$ cat src/rtl/commit_trace_fifo_if.sv
// commit_trace_fifo_if: WB-side capture inputs, record drain handshake and status of the trace buffer
// slave: the trace buffer itself; master: the pipeline/consumer side driving inputs and rec_ready
interface commit_trace_fifo_if #(parameter int DEPTH = 16, parameter int CNT_W = 32);
  localparam int OW = $clog2(DEPTH) + 1;
  logic valid_in, exception_in;
  logic [31:0] pc_in, imm_in;
  logic [4:0] rs1n_in, rs2n_in, rdn_in;
  logic rec_valid, rec_ready, rec_last;
  logic [31:0] rec_pc, rec_imm;
  logic [4:0] rec_rs1n, rec_rs2n, rec_rdn;
  logic [OW-1:0] occupancy;
  logic overflow, halted, done;
  logic [CNT_W-1:0] dropped_cnt, retired_cnt, cycle_cnt;
  modport slave (
    input valid_in, exception_in, pc_in, imm_in, rs1n_in, rs2n_in, rdn_in, rec_ready,
    output rec_valid, rec_last, rec_pc, rec_imm, rec_rs1n, rec_rs2n, rec_rdn,
    output occupancy, overflow, halted, done, dropped_cnt, retired_cnt, cycle_cnt
  );
  modport master (
    output valid_in, exception_in, pc_in, imm_in, rs1n_in, rs2n_in, rdn_in, rec_ready,
    input rec_valid, rec_last, rec_pc, rec_imm, rec_rs1n, rec_rs2n, rec_rdn,
    input occupancy, overflow, halted, done, dropped_cnt, retired_cnt, cycle_cnt
  );
endinterface

$ cat src/rtl/commit_trace_fifo.sv
// commit_trace_fifo: retirement trace FIFO with drop accounting, cycle/retire counters and exception halt
// Ports: clk, rst (async active-high); bus (slave) carries WB capture inputs, the rec_* valid/ready
// drain port, and the occupancy/overflow/counter/halted/done status outputs.
module commit_trace_fifo #(
  parameter int DEPTH = 16,
  parameter int CNT_W = 32
) (
  input logic clk,
  input logic rst,
  commit_trace_fifo_if.slave bus
);
  localparam int AW = $clog2(DEPTH);
  localparam int OW = AW + 1;
  localparam int RW = 80;
  typedef enum logic [1:0] {RUN, HALTED, DONE} state_t;
  state_t r_state, w_next;
  logic [RW-1:0] r_mem [DEPTH];
  logic [AW-1:0] r_wp, r_rp;
  logic [OW-1:0] r_occ;
  logic r_ovf;
  logic [CNT_W-1:0] r_drop, r_ret, r_cyc;
  logic w_cap, w_pop, w_push, w_drop, w_full;
  logic [RW-1:0] w_rec;
  assign w_full = r_occ == OW'(DEPTH);
  assign w_pop = bus.rec_valid & bus.rec_ready;
  assign w_cap = (r_state == RUN) & bus.valid_in;
  // A full FIFO still accepts when the head leaves in the same cycle
  assign w_push = w_cap & (~w_full | w_pop);
  assign w_drop = w_cap & ~w_push;
  assign w_rec = {bus.pc_in, bus.imm_in, bus.rs1n_in, bus.rs2n_in, bus.rdn_in, bus.exception_in};
  always_comb begin
    w_next = r_state;
    if (r_state == RUN)
      w_next = (w_cap & bus.exception_in) ? HALTED : RUN;
    else if (r_state == HALTED)
      w_next = (r_occ == '0 || (r_occ == OW'(1) && w_pop)) ? DONE : HALTED;
  end
  always_ff @(posedge clk or posedge rst) begin
    if (rst) begin
      r_state <= RUN;
      r_wp <= '0;
      r_rp <= '0;
      r_occ <= '0;
      r_ovf <= 1'b0;
      r_drop <= '0;
      r_ret <= '0;
      r_cyc <= '0;
    end else begin
      r_state <= w_next;
      if (w_push) r_wp <= r_wp + AW'(1);
      if (w_pop) r_rp <= r_rp + AW'(1);
      r_occ <= r_occ + OW'(w_push) - OW'(w_pop);
      if (w_drop) r_ovf <= 1'b1;
      if (w_drop) r_drop <= r_drop + CNT_W'(r_drop != '1);
      if (w_cap) r_ret <= r_ret + CNT_W'(r_ret != '1);
      if (r_state == RUN) r_cyc <= r_cyc + CNT_W'(r_cyc != '1);
    end
  end
  // Storage needs no reset: nothing reaches rec_* unless occupancy covers it
  always_ff @(posedge clk) begin
    if (w_push) r_mem[r_wp] <= w_rec;
  end
  assign bus.rec_valid = r_occ != '0;
  assign {bus.rec_pc, bus.rec_imm, bus.rec_rs1n, bus.rec_rs2n, bus.rec_rdn, bus.rec_last} =
    bus.rec_valid ? r_mem[r_rp] : '0;
  assign bus.occupancy = r_occ;
  assign bus.overflow = r_ovf;
  assign bus.dropped_cnt = r_drop;
  assign bus.retired_cnt = r_ret;
  assign bus.cycle_cnt = r_cyc;
  assign bus.halted = r_state != RUN;
  assign bus.done = r_state == DONE;
endmodule
$ cat src/flat_wrapper.sv
// flat-port wrapper written by rule: the top's interface ports become plain ports
module commit_trace_fifo_flat 
#(
  parameter int DEPTH = 16,
  parameter int CNT_W = 32
)
  (clk, rst, bus_valid_in, bus_exception_in, bus_pc_in, bus_imm_in, bus_rs1n_in, bus_rs2n_in, bus_rdn_in, bus_rec_ready, bus_rec_valid, bus_rec_last, bus_rec_pc, bus_rec_imm, bus_rec_rs1n, bus_rec_rs2n, bus_rec_rdn, bus_occupancy, bus_overflow, bus_halted, bus_done, bus_dropped_cnt, bus_retired_cnt, bus_cycle_cnt);
  commit_trace_fifo_if #(.DEPTH(DEPTH), .CNT_W(CNT_W)) bus_i ();
  input logic clk;
  input logic rst;
  input wire logic [$bits(bus_i.valid_in)-1:0] bus_valid_in;
  input wire logic [$bits(bus_i.exception_in)-1:0] bus_exception_in;
  input wire logic [$bits(bus_i.pc_in)-1:0] bus_pc_in;
  input wire logic [$bits(bus_i.imm_in)-1:0] bus_imm_in;
  input wire logic [$bits(bus_i.rs1n_in)-1:0] bus_rs1n_in;
  input wire logic [$bits(bus_i.rs2n_in)-1:0] bus_rs2n_in;
  input wire logic [$bits(bus_i.rdn_in)-1:0] bus_rdn_in;
  input wire logic [$bits(bus_i.rec_ready)-1:0] bus_rec_ready;
  output wire logic [$bits(bus_i.rec_valid)-1:0] bus_rec_valid;
  output wire logic [$bits(bus_i.rec_last)-1:0] bus_rec_last;
  output wire logic [$bits(bus_i.rec_pc)-1:0] bus_rec_pc;
  output wire logic [$bits(bus_i.rec_imm)-1:0] bus_rec_imm;
  output wire logic [$bits(bus_i.rec_rs1n)-1:0] bus_rec_rs1n;
  output wire logic [$bits(bus_i.rec_rs2n)-1:0] bus_rec_rs2n;
  output wire logic [$bits(bus_i.rec_rdn)-1:0] bus_rec_rdn;
  output wire logic [$bits(bus_i.occupancy)-1:0] bus_occupancy;
  output wire logic [$bits(bus_i.overflow)-1:0] bus_overflow;
  output wire logic [$bits(bus_i.halted)-1:0] bus_halted;
  output wire logic [$bits(bus_i.done)-1:0] bus_done;
  output wire logic [$bits(bus_i.dropped_cnt)-1:0] bus_dropped_cnt;
  output wire logic [$bits(bus_i.retired_cnt)-1:0] bus_retired_cnt;
  output wire logic [$bits(bus_i.cycle_cnt)-1:0] bus_cycle_cnt;
  assign bus_i.valid_in = bus_valid_in;
  assign bus_i.exception_in = bus_exception_in;
  assign bus_i.pc_in = bus_pc_in;
  assign bus_i.imm_in = bus_imm_in;
  assign bus_i.rs1n_in = bus_rs1n_in;
  assign bus_i.rs2n_in = bus_rs2n_in;
  assign bus_i.rdn_in = bus_rdn_in;
  assign bus_i.rec_ready = bus_rec_ready;
  assign bus_rec_valid = bus_i.rec_valid;
  assign bus_rec_last = bus_i.rec_last;
  assign bus_rec_pc = bus_i.rec_pc;
  assign bus_rec_imm = bus_i.rec_imm;
  assign bus_rec_rs1n = bus_i.rec_rs1n;
  assign bus_rec_rs2n = bus_i.rec_rs2n;
  assign bus_rec_rdn = bus_i.rec_rdn;
  assign bus_occupancy = bus_i.occupancy;
  assign bus_overflow = bus_i.overflow;
  assign bus_halted = bus_i.halted;
  assign bus_done = bus_i.done;
  assign bus_dropped_cnt = bus_i.dropped_cnt;
  assign bus_retired_cnt = bus_i.retired_cnt;
  assign bus_cycle_cnt = bus_i.cycle_cnt;
  commit_trace_fifo #(.DEPTH(DEPTH), .CNT_W(CNT_W)) u_core (.clk(clk), .rst(rst), .bus(bus_i));
endmodule
$ cat config.mk
export PLATFORM = asap7
export DESIGN_NAME = commit_trace_fifo_flat
export DESIGN_NICKNAME = d
export VERILOG_FILES = /design/src/rtl/commit_trace_fifo_if.sv /design/src/rtl/commit_trace_fifo.sv /design/src/flat_wrapper.sv
export SDC_FILE = /design/constraint.sdc
export NUM_CORES = 1
export LEC_CHECK = 0
export BUFFER_PORTS_ARGS = -buffer_cell BUFx2_ASAP7_75t_R
export CAP_MARGIN = 5
export CORE_ASPECT_RATIO = 1.75
export CORE_MARGIN = 1
export CORE_UTILIZATION = 30
export CORNER = WC
export CTS_BUF_LIST = BUFx8_ASAP7_75t_R
export DETAILED_ROUTE_END_ITERATION = 8
export PLACE_DENSITY = 0.53
export SYNTH_ARGS = -nofsm -noshare
export SYNTH_HDL_FRONTEND = slang
export SYNTH_SLANG_ARGS = --single-unit
$ cat constraint.sdc
# times in ps, capacitances in fF
create_clock -name clk -period 900 [get_ports clk]
set_input_delay 45 -clock clk [delete_from_list [all_inputs] [get_ports clk]]
set_output_delay 45 -clock clk [all_outputs]
set_load 3 [all_outputs]
==> results of run 1 <==
worst min path at each step:
| stage | slack [ps] | depth (start not counted) | to | startpoint |
|---|---|---|---|---|
| 4_1_cts | 0.1 | 5 | u_core.r_mem[6][39]$_DFFE_PP_ | bus_imm_in[23] |
| 5_1_grt | 5 | 5 | u_core.r_mem[2][39]$_DFFE_PP_ | bus_imm_in[23] |
| 3_5_place_dp | 87 | 1 | u_core.bus.cycle_cnt[31]$_DFFE_PP0P_ | u_core.bus.cycle_cnt[31]$_DFFE_PP0P_ |
| 2_1_floorplan | 58 | 1 | u_core.r_mem[4][59]$_DFFE_PP_ | bus_pc_in[11] |
| 3_3_place_gp | 87 | 1 | u_core.bus.retired_cnt[31]$_DFFE_PP0P_ | u_core.bus.retired_cnt[31]$_DFFE_PP0P_ |
| 6_report | 23 | 5 | u_core.r_mem[14][37]$_DFFE_PP_ | bus_imm_in[21] |
stage by stage:
stage                     TNS, ps  utilization
after floorplan                 0            -
after global placement          0        0.305
after detailed placement        0        0.305
after CTS                   -8.68        0.327
after global routing        -33.1        0.327
final                           0        0.327
per-layer routing:
layer | part of all wire | GRT usage | up-vias
M6 | 0.00012 | 0 | 0
M2 | 0.40 | 0.190 | 36400
M1 | - | - | 24000
M5 | 0.025 | 0.0162 | 2
M7 | 0 | 0 | -
M4 | 0.061 | 0.0146 | 416
M3 | 0.51 | 0.184 | 2652
layout make-up:
class                      instances  area share
clock buffer                     205      0.0356
clock inverter                    84     0.00415
inverter                         115     0.00515
multi-input combinational       4741       0.453
sequential                      1392       0.412
tap                              681      0.0197
tie                              112     0.00486
timing repair buffer             816      0.0650
worst reg2reg max path, delay by kind of cell, from the launching register on:
family	cells	stage delay (ps)
AOI/OAI and AO/OA	2	120
buffers and inverters	2	145
DFF	1	132
and+or+nand+nor	3	308
state kept, by name (all words and copies together) (netlist names):
name / count
u_core.bus.retired_cnt: 32
u_core.r_state: 2
u_core.bus.occupancy: 5
u_core.r_mem: 1280
u_core.bus.dropped_cnt: 32
u_core.r_rp: 4
u_core.r_wp: 4
u_core.bus.overflow: 1
u_core.bus.cycle_cnt: 32
power by group through the flow:
stage	logic, W	registers (W)	clock network, W
after floorplan	0.00189	0.00239	0
after global placement	0.00229	0.00243	0
after detailed placement	0.00229	0.00243	0
after CTS	0.00235	0.00238	0.00116
after global routing	0.00245	0.00240	0.00121
final	0.00234	0.00238	0.00114
layout by cell type (no fill, tap or decap), drive strengths merged, types with 21 or more instances in the layout:
cell,instances
NAND2,1927
DFFHQN,1280
BUF,1021
OA21,884
NOR2,662
AO21,645
AO33,320
INV,199
DFFASRHQN,112
TIEHI,112
XNOR2,91
OR4,61
OR3,44
OR5,21
cell families (layout without fill, tap and decap cells):
| kind of cell | count (synthesis) | after routing | synth area share |
|---|---|---|---|
| AOI/OAI and AO/OA | 1865 | 1865 | 0.211 |
| and+or+nand+nor | 2784 | 2784 | 0.266 |
| other | 1 | 112 | 0.0000471 |
| DFF | 1392 | 1392 | 0.448 |
| xor gates and xnor gates | 91 | 91 | 0.0157 |
| adders and majority gates | 1 | 1 | 0.000220 |
| buffers and inverters | 740 | 1220 | 0.0591 |
what timing repair did:
| item | CTS | global route |
|---|---|---|
| endpoints found under the setup margin | 19 | 41 |
| hold buffers | 388 | 0 |
| pin swaps | 0 | 0 |
| cloned | 0 | 0 |
| endpoints found under the hold margin | 1351 | 0 |
==> flow_metrics.py, run 1 <==
metrics = {
    "yosys": {
        "syn-cell-area_um2": 928,
        "async_flop_share": 0.0805,
        "yosysWarnings": 1,
        "yosysMostFrequentCell": "NAND2x1",
        "ys_types": 36,
        "ys_ff_latch": 1392,
        "synth_largest_area_cell": "DFFHQNx1",
        "syn_avg_cell_area_um2": 0.135,
        "synth.top_cell.area_share": 0.402,
        "synth_cells": 6874,
        "ys_top_cells_by_count": "NAND2x1, DFFHQNx1, OA21x2",
        "synth_area_leaders": "DFFHQNx1, NAND2x1, OA21x2",
        "synth_ff_type": "DFFHQNx1",
        "seq_area_frac_synth": 0.448,
    },
    "drt": {
        "drtIter0Drc": 1368,
        "wl_mm": 24.1,
        "vias": 63500,
        "wl_m4_mm": 1.48,
        "drtPass1Iterations": 4,
        "drc": 0,
        "ant_nets": 0,
        "wl_per_cell_um": 2.96,
        "viasPerCell": 7.79,
        "m2_length_mm": 9.62,
        "route.m3.wl_mm": 12.4,
    },
    "clock_network": {
        "cts_num_sinks": 1392,
        "root_buffer": "BUFx8",
        "clk_latency_ps": 179,
        "clockBufferDepth": 4,
        "ctsHtreeMaxLevel": 4,
        "cts_tree": "done",
        "numCtsBuffers": 172,
        "postCtsSetupBuffers": 0,
        "clkTransAtPathRegs_ps": 24,
    },
    "global_route": {
        "grt-ovfl-total": 0,
        "track_usage": 0.0839,
        "first_global_vias": 57900,
        "grt_pass1_wl_mm": 35.0,
        "grt_max_degree": 109,
    },
    "setup_path": {
        "reg2reg_slack_ps": 183,
        "crit_top_cell": "OA21x2",
        "reg2reg_from": "u_core.r_state[1]$_DFFE_PP0P_",
        "required_ps": 855,
        "cp_max_fo": 54,
        "crit_buf_inv": 3,
        "cp_cell_sequence": "BUFx4 > BUFx6f > NAND2x1 > AO33x2 > OA21x2 > OA21x2 > BUFx2",
        "reg2reg_to": "u_core.r_mem[6][7]$_DFFE_PP_",
        "slowest_delay_ps": 159,
        "crit_path_start": "u_core.r_rp[0]$_DFFE_PP0P_",
        "cp.depth": 7,
        "r2r.worst_path.cells": 7,
        "end_kind": "primary output",
        "critical_path_class": "reg -> out",
        "crit_family": "buffers and inverters",
        "endpoint": "bus_rec_imm[13]",
        "slowest_stage": "DFFASRHQNx1",
        "crit_arrival_ps": 828,
        "critPathLaunchType": "flip-flop",
    },
    "layout": {
        "multiInputGateArea_um2": 457,
        "stdcell_count": 8146,
        "regArea_um2": 416,
        "num-fill-cells": 14000,
        "fin_area_mm2": 0.00101,
        "area_delta_synth_final_pct": 8.69,
        "num_antenna_cells": 0,
        "nets": 7435,
        "layout-drive-gt1-share": 0.319,
    },
    "floorplan": {
        "num_io_pins": 269,
        "die_w_um": 44.0,
        "num_rows": 272,
        "start_util": 0.301,
        "die_area_mm2": 0.00333,
        "coreArea_mm2": 0.00308,
        "die_y_um": 75.6,
    },
    "power_and_ir_drop": {
        "p_int_w": 0.00387,
        "p_clk_frac": 0.195,
        "p_total_w": 0.00586,
        "combinationalPowerShare": 0.399,
        "peakVddDrop_mv": 2.90,
        "power_switching_w": 0.00198,
        "p_leak_nw": 12100,
        "p_per_area_mw_per_mm2": 5810,
        "p_sw_frac": 0.338,
        "p_seq_frac": 0.406,
    },
    "sta": {
        "setup_ws_ps": 27.3,
        "hold_slack_ps": 23.4,
        "layout_min_cycle_time_ps": 873,
        "setup_viol": 0,
        "skew_ps": 14.1,
        "slew_headroom": 0.159,
        "clock.fmax_mhz": 1150,
        "finalHoldViolations": 0,
        "drv_slew": 0,
        "post-route-period-util": 0.970,
        "rsz0062_at_grt": "true",
        "worst_pin_slew_ps": 269,
    },
    "placed_design": {
        "gp_congestion": 0.543,
        "dpl_cell_area_um2": 939,
        "dp_slack_ps": 197,
        "hpwl_mm": 14.1,
        "io_buffers": 268,
        "place_inst": 7468,
    },
    "job": {
        "max_cap_violations": 0,
    },
    "outcome": {
        "status": "completed",
    },
    "worst_hold_path": {
        "holdCritPathClass": "in -> reg",
    },
}
No activity file was read; power rests on OpenSTA's default activity.
==> run 2, diff against run 1 <==
CORE_UTILIZATION = 55   (was 30)
PLACE_DENSITY = 0.86   (was 0.53)
==> run 2 against run 1 <==
Worst hold slack got worse by 13 ps. Worst setup slack got worse by 13 ps. Non-clock buffer count decreased by 88. Clock power decreased by 8%. Via count decreased by 0.83%. Cell count decreased by 3.6%. Combinational power decreased by 3%. Core utilization increased by 26 points. Fmax decreased by 1.4%. Largest cell class unchanged.
==> flow_metrics.py, run 2 (synthesized netlist as in run 1, its figures left out) <==
metrics = {
    "outcome": {
        "status": "completed",
    },
    "global_route": {
        "grt_pass1_wl_mm": 30.8,
        "grt-ovfl-total": 0,
        "grt_busiest_layer": "M3",
        "grt_use_m3": 0.283,
        "m2_usage": 0.278,
        "use_m4": 0.0213,
        "grt_max_degree": 77,
        "track_usage": 0.126,
        "first_global_vias": 58800,
    },
    "sta": {
        "worst_pin_slew_ps": 295,
        "rsz0062_at_grt": "false",
        "skew_ps": 15.6,
        "hold_slack_ps": 10.7,
        "drv_slew": 0,
        "slew_headroom": 0.0781,
        "post-route-period-util": 0.984,
        "layout_min_cycle_time_ps": 885,
        "setup_viol": 0,
        "clock.fmax_mhz": 1130,
        "setup_tns_ps": 0,
        "finalHoldViolations": 0,
    },
    "layout": {
        "num-fill-cells": 7606,
        "largest-register": "u_core.r_mem",
        "regArea_um2": 416,
        "nets": 7335,
        "largest_reg_flops": 1280,
        "layout_common_cells": "NAND2x1, DFFHQNx1, OA21x2",
        "multiInputGateArea_um2": 457,
        "layout-drive-gt1-share": 0.308,
        "area_delta_synth_final_pct": 6.85,
        "fin_area_um2": 991,
        "final_common_cell": "NAND2x1",
        "num_antenna_cells": 0,
    },
    "clock_network": {
        "clkTransAtPathRegs_ps": 24,
        "numCtsBuffers": 160,
        "cts_num_sinks": 1392,
        "clockBufferDepth": 4,
        "ctsHtreeMaxLevel": 4,
        "root_buffer": "BUFx8",
        "cts_tree": "done",
        "clk_latency_ps": 172,
    },
    "worst_hold_path": {
        "holdCritPathClass": "in -> async",
    },
    "floorplan": {
        "die_w_um": 33.0,
        "start_util": 0.554,
        "num_io_pins": 269,
        "num_rows": 200,
        "die_y_um": 56.3,
        "die_area_mm2": 0.00186,
        "coreArea_mm2": 0.00167,
    },
    "placed_design": {
        "hpwl_mm": 12.0,
        "io_buffers": 268,
        "dpl_cell_area_um2": 931,
        "gp_congestion": 0.568,
    },
    "setup_path": {
        "reg2reg_slack_ps": 204,
        "cp_max_fo": 61,
        "critical_path_class": "reg -> out",
        "critPathLaunchType": "flip-flop",
        "required_ps": 855,
        "crit_arrival_ps": 840,
        "end_kind": "primary output",
    },
    "drt": {
        "ant_nets": 0,
        "wl_mm": 20.0,
        "drtIter0Drc": 1639,
        "drc": 0,
        "viasPerCell": 8.02,
        "drtPass1Iterations": 4,
        "wl_per_cell_um": 2.55,
        "vias": 62900,
    },
    "power_and_ir_drop": {
        "p_per_area_mw_per_mm2": 5760,
        "peakVddDrop_mv": 2.86,
        "p_leak_nw": 11900,
    },
    "job": {
        "max_cap_violations": 0,
    },
}
## run 2: metal layers
| metal | wire [um] | part of all wire |
|---|---|---|
| M4 | 2230 | 0.11 |
| M3 | 10600 | 0.53 |
| M2 | 6640 | 0.33 |
| M6 | 5 | 0.00025 |
| M7 | 0 | 0 |
| M5 | 537 | 0.027 |
## run 2: critical path: stages (launching register included)
cell	delay (ps)
DFFASRHQNx1	119
BUFx5	118
BUFx5	135
NAND2x1	28
AO33x2	65
OA21x2	40
OA21x2	43
BUFx2	42
## run 2: where the power goes
group	switching, W	total, W	internal [W]
clock	0.000489	0.00105	0.000559
sequential	0.000301	0.00238	0.00208
combinational	0.00111	0.00228	0.00115
total	0.00190	0.00571	0.00379
## run 2: through the flow
stage	util	std cells	total power (W)	setup WS [ps]
floorplan	-	6985	0.00428	327
global placement	0.556	7258	0.00463	220
detailed placement	0.556	7258	0.00465	218
CTS	0.592	7849	0.00570	25.0
global route	0.592	7849	0.00586	2.36
finish	0.592	7849	0.00571	14.6
## run 2: layout make-up
cell class,count,share of cell area
tap,501,0.0147
clock inverter,74,0.00354
sequential,1392,0.419
multi-input combinational,4741,0.461
inverter,115,0.00522
timing repair buffer,728,0.0582
tie,112,0.00494
clock buffer,186,0.0328
## run 2: final timing paths
kind,startpoint,end,cells past startpoint
worst min-delay path,rst,u_core.bus.cycle_cnt[1]$_DFFE_PP0P_,6
min in group clk,bus_rec_ready,u_core.bus.occupancy[1]$_DFF_PP0_,5
max in group asynchronous,rst,u_core.bus.retired_cnt[15]$_DFFE_PP0P_,6
worst max-delay path,u_core.r_rp[0]$_DFFE_PP0P_,bus_rec_imm[15],7
worst min register to register,u_core.bus.retired_cnt[31]$_DFFE_PP0P_,u_core.bus.retired_cnt[31]$_DFFE_PP0P_,1
worst max register to register,u_core.r_state[1]$_DFFE_PP0P_,u_core.r_mem[8][32]$_DFFE_PP_,7
## run 2: repair_timing
| action | CTS | global route |
|---|---|---|
| setup buffers | 0 | 0 |
| resized for setup | 0 | 3 |
| setup endpoints to repair | 0 | 6 |
| hold buffers | 331 | 0 |
| endpoints found under the hold margin | 1344 | 0 |
==> run 3, diff against run 2 <==
CORE_MARGIN = 1.2   (was 1)
==> run 3 against run 2 <==
The flow now finishes with violations (max-slew violations). Critical path type unchanged. Sequential power about the same. Cell area is essentially flat. Critical endpoint is now bus_rec_pc[22]. Core utilization about the same. Power is 0.13% higher. Flip-flop and latch count stayed put. Cell count fell by 0.20%. Largest power group unchanged.
==> flow_metrics.py, run 3 (synthesized netlist as in run 1, its figures left out) <==
metrics = {
    "layout": {
        "largest_reg_flops": 1280,
        "layout-drive-gt1-share": 0.308,
        "layout_common_cells": "NAND2x1, DFFHQNx1, OA21x2",
        "postLayoutCoreUtil": 0.592,
        "area_delta_synth_final_pct": 6.77,
        "stdcell_count": 7833,
        "largest-register": "u_core.r_mem",
        "nets": 7315,
        "num_antenna_cells": 0,
        "final_common_cell": "NAND2x1",
    },
    "sta": {
        "finalHoldViolations": 0,
        "setup_tns_ps": 0,
        "worst_pin_slew_ps": 359,
        "setup_viol": 0,
        "slew_headroom": -0.123,
        "rsz0062_at_grt": "false",
        "layout_min_cycle_time_ps": 880,
        "post-route-period-util": 0.978,
        "drv_slew": 39,
        "skew_ps": 16.9,
        "clock.fmax_mhz": 1140,
    },
    "clock_network": {
        "clk_latency_ps": 171,
        "root_buffer": "BUFx8",
        "numCtsBuffers": 159,
        "clockBufferDepth": 4,
        "clkTransAtPathRegs_ps": 26,
        "cts_num_sinks": 1392,
        "ctsHtreeMaxLevel": 4,
        "cts_tree": "done",
    },
    "setup_path": {
        "crit_top_cell": "OA21x2",
        "slowest_stage": "BUFx5",
        "critPathLaunchType": "flip-flop",
        "cp_cell_sequence": "BUFx5 > BUFx6f > NAND2x1 > AO33x2 > OA21x2 > OA21x2 > BUFx2",
        "crit_family": "buffers and inverters",
        "critical_path_class": "reg -> out",
        "end_kind": "primary output",
        "cp_max_fo": 74,
        "crit_arrival_ps": 835,
        "slowest_delay_ps": 124,
        "required_ps": 855,
        "crit_buf_inv": 3,
    },
    "placed_design": {
        "hpwl_mm": 11.8,
        "place_inst": 7238,
        "gp_congestion": 0.556,
        "io_buffers": 268,
    },
    "floorplan": {
        "coreArea_mm2": 0.00167,
        "num_io_pins": 269,
        "die_w_um": 33.4,
        "die_area_mm2": 0.00190,
        "die_y_um": 56.7,
        "num_rows": 200,
        "start_util": 0.554,
    },
    "drt": {
        "viasPerCell": 8.08,
        "wl_mm": 20.4,
        "ant_nets": 0,
        "drtPass1Iterations": 5,
        "drc": 0,
        "wl_per_cell_um": 2.60,
        "drtIter0Drc": 1663,
        "vias": 63300,
    },
    "power_and_ir_drop": {
        "p_leak_nw": 11900,
        "power_switching_w": 0.00191,
        "p_per_area_mw_per_mm2": 5770,
        "p_seq_frac": 0.416,
        "p_total_w": 0.00571,
        "peakVddDrop_mv": 3.42,
        "p_int_w": 0.00379,
        "p_sw_frac": 0.334,
        "p_clk_frac": 0.187,
        "combinationalPowerShare": 0.397,
    },
    "global_route": {
        "first_global_vias": 58300,
        "grt_max_degree": 86,
        "grt_pass1_wl_mm": 31.0,
        "track_usage": 0.124,
        "grt-ovfl-total": 0,
    },
    "outcome": {
        "status": "finished with violations",
        "failed_checks": "max-slew violations",
    },
    "job": {
        "max_cap_violations": 0,
    },
    "worst_hold_path": {
        "holdCritPathClass": "in -> reg",
    },
}
[run 3: power by group through the flow]
stage               combinational, W  clock (W)  sequential [W]
floorplan                    0.00189          0         0.00239
global placement             0.00220          0         0.00242
detailed placement           0.00222          0         0.00243
CTS                          0.00226    0.00107         0.00238
global route                 0.00236    0.00112         0.00240
finish                       0.00227    0.00107         0.00238
[run 3: final timing paths]
check | start | to | slack [ps] | cells after the start
setup / recovery | u_core.r_rp[0]$_DFFE_PP0P_ | bus_rec_pc[22] | 20 | 7
hold / removal | bus_pc_in[13] | u_core.r_mem[0][61]$_DFFE_PP_ | 20 | 5
setup reg to reg | u_core.r_state[0]$_DFFE_PP0P_ | u_core.r_mem[4][19]$_DFFE_PP_ | 199 | 7
hold reg to reg | u_core.bus.retired_cnt[31]$_DFFE_PP0P_ | u_core.bus.retired_cnt[31]$_DFFE_PP0P_ | 87 | 1
max in group asynchronous | rst | u_core.bus.dropped_cnt[16]$_DFFE_PP0P_ | 768 | 7
min in group asynchronous | rst | u_core.bus.retired_cnt[12]$_DFFE_PP0P_ | 26 | 7
[run 3: per-stage QoR]
| stage | setup slack, ps | hold WS [ps] | area, um2 |
|---|---|---|---|
| finish | 19.7 | 20.0 | 991 |
| global route | 17.4 | 11.4 | 991 |
| CTS | 25.4 | 2.00 | 991 |
| detailed placement | 217 | 86.7 | 929 |
| global placement | 219 | 86.6 | 929 |
| floorplan | 327 | 57.7 | 933 |
[run 3: routing by layer]
metal	track usage	wire, um	vias to the layer above
M1	-	-	23700
M2	0.273	6610	34800
M3	0.282	10800	4316
M4	0.0241	2410	449
M5	0.0216	488	0
M6	0	0	0
M7	0	0	-
[run 3: repair_timing]
item / in CTS / in global routing
endpoints found under the setup margin: 0 / 7
hold buffers: 332 / 0
setup buffers: 0 / 0
hold endpoints to repair: 1341 / 0
[run 3: final cells by class]
type | instances | area (um2)
well taps | 501 | 14.6
inverters | 115 | 5.18
multi-input cells | 4741 | 457
repair buffers | 709 | 56.1
clock inverters | 73 | 3.69
tie cells | 112 | 4.90
clock buffers | 190 | 33.2
fillers | 7711 | 683
flip-flops and latches | 1392 | 416
[run 3: worst register-to-register path: stages, from the launching register on]
cell and delay, ps:
DFFASRHQNx1 128, AND3x4 66, OA31x2 79, AND5x2 196, BUFx3 124, NOR2x1 32, AO21x1 37, BUFx2 29
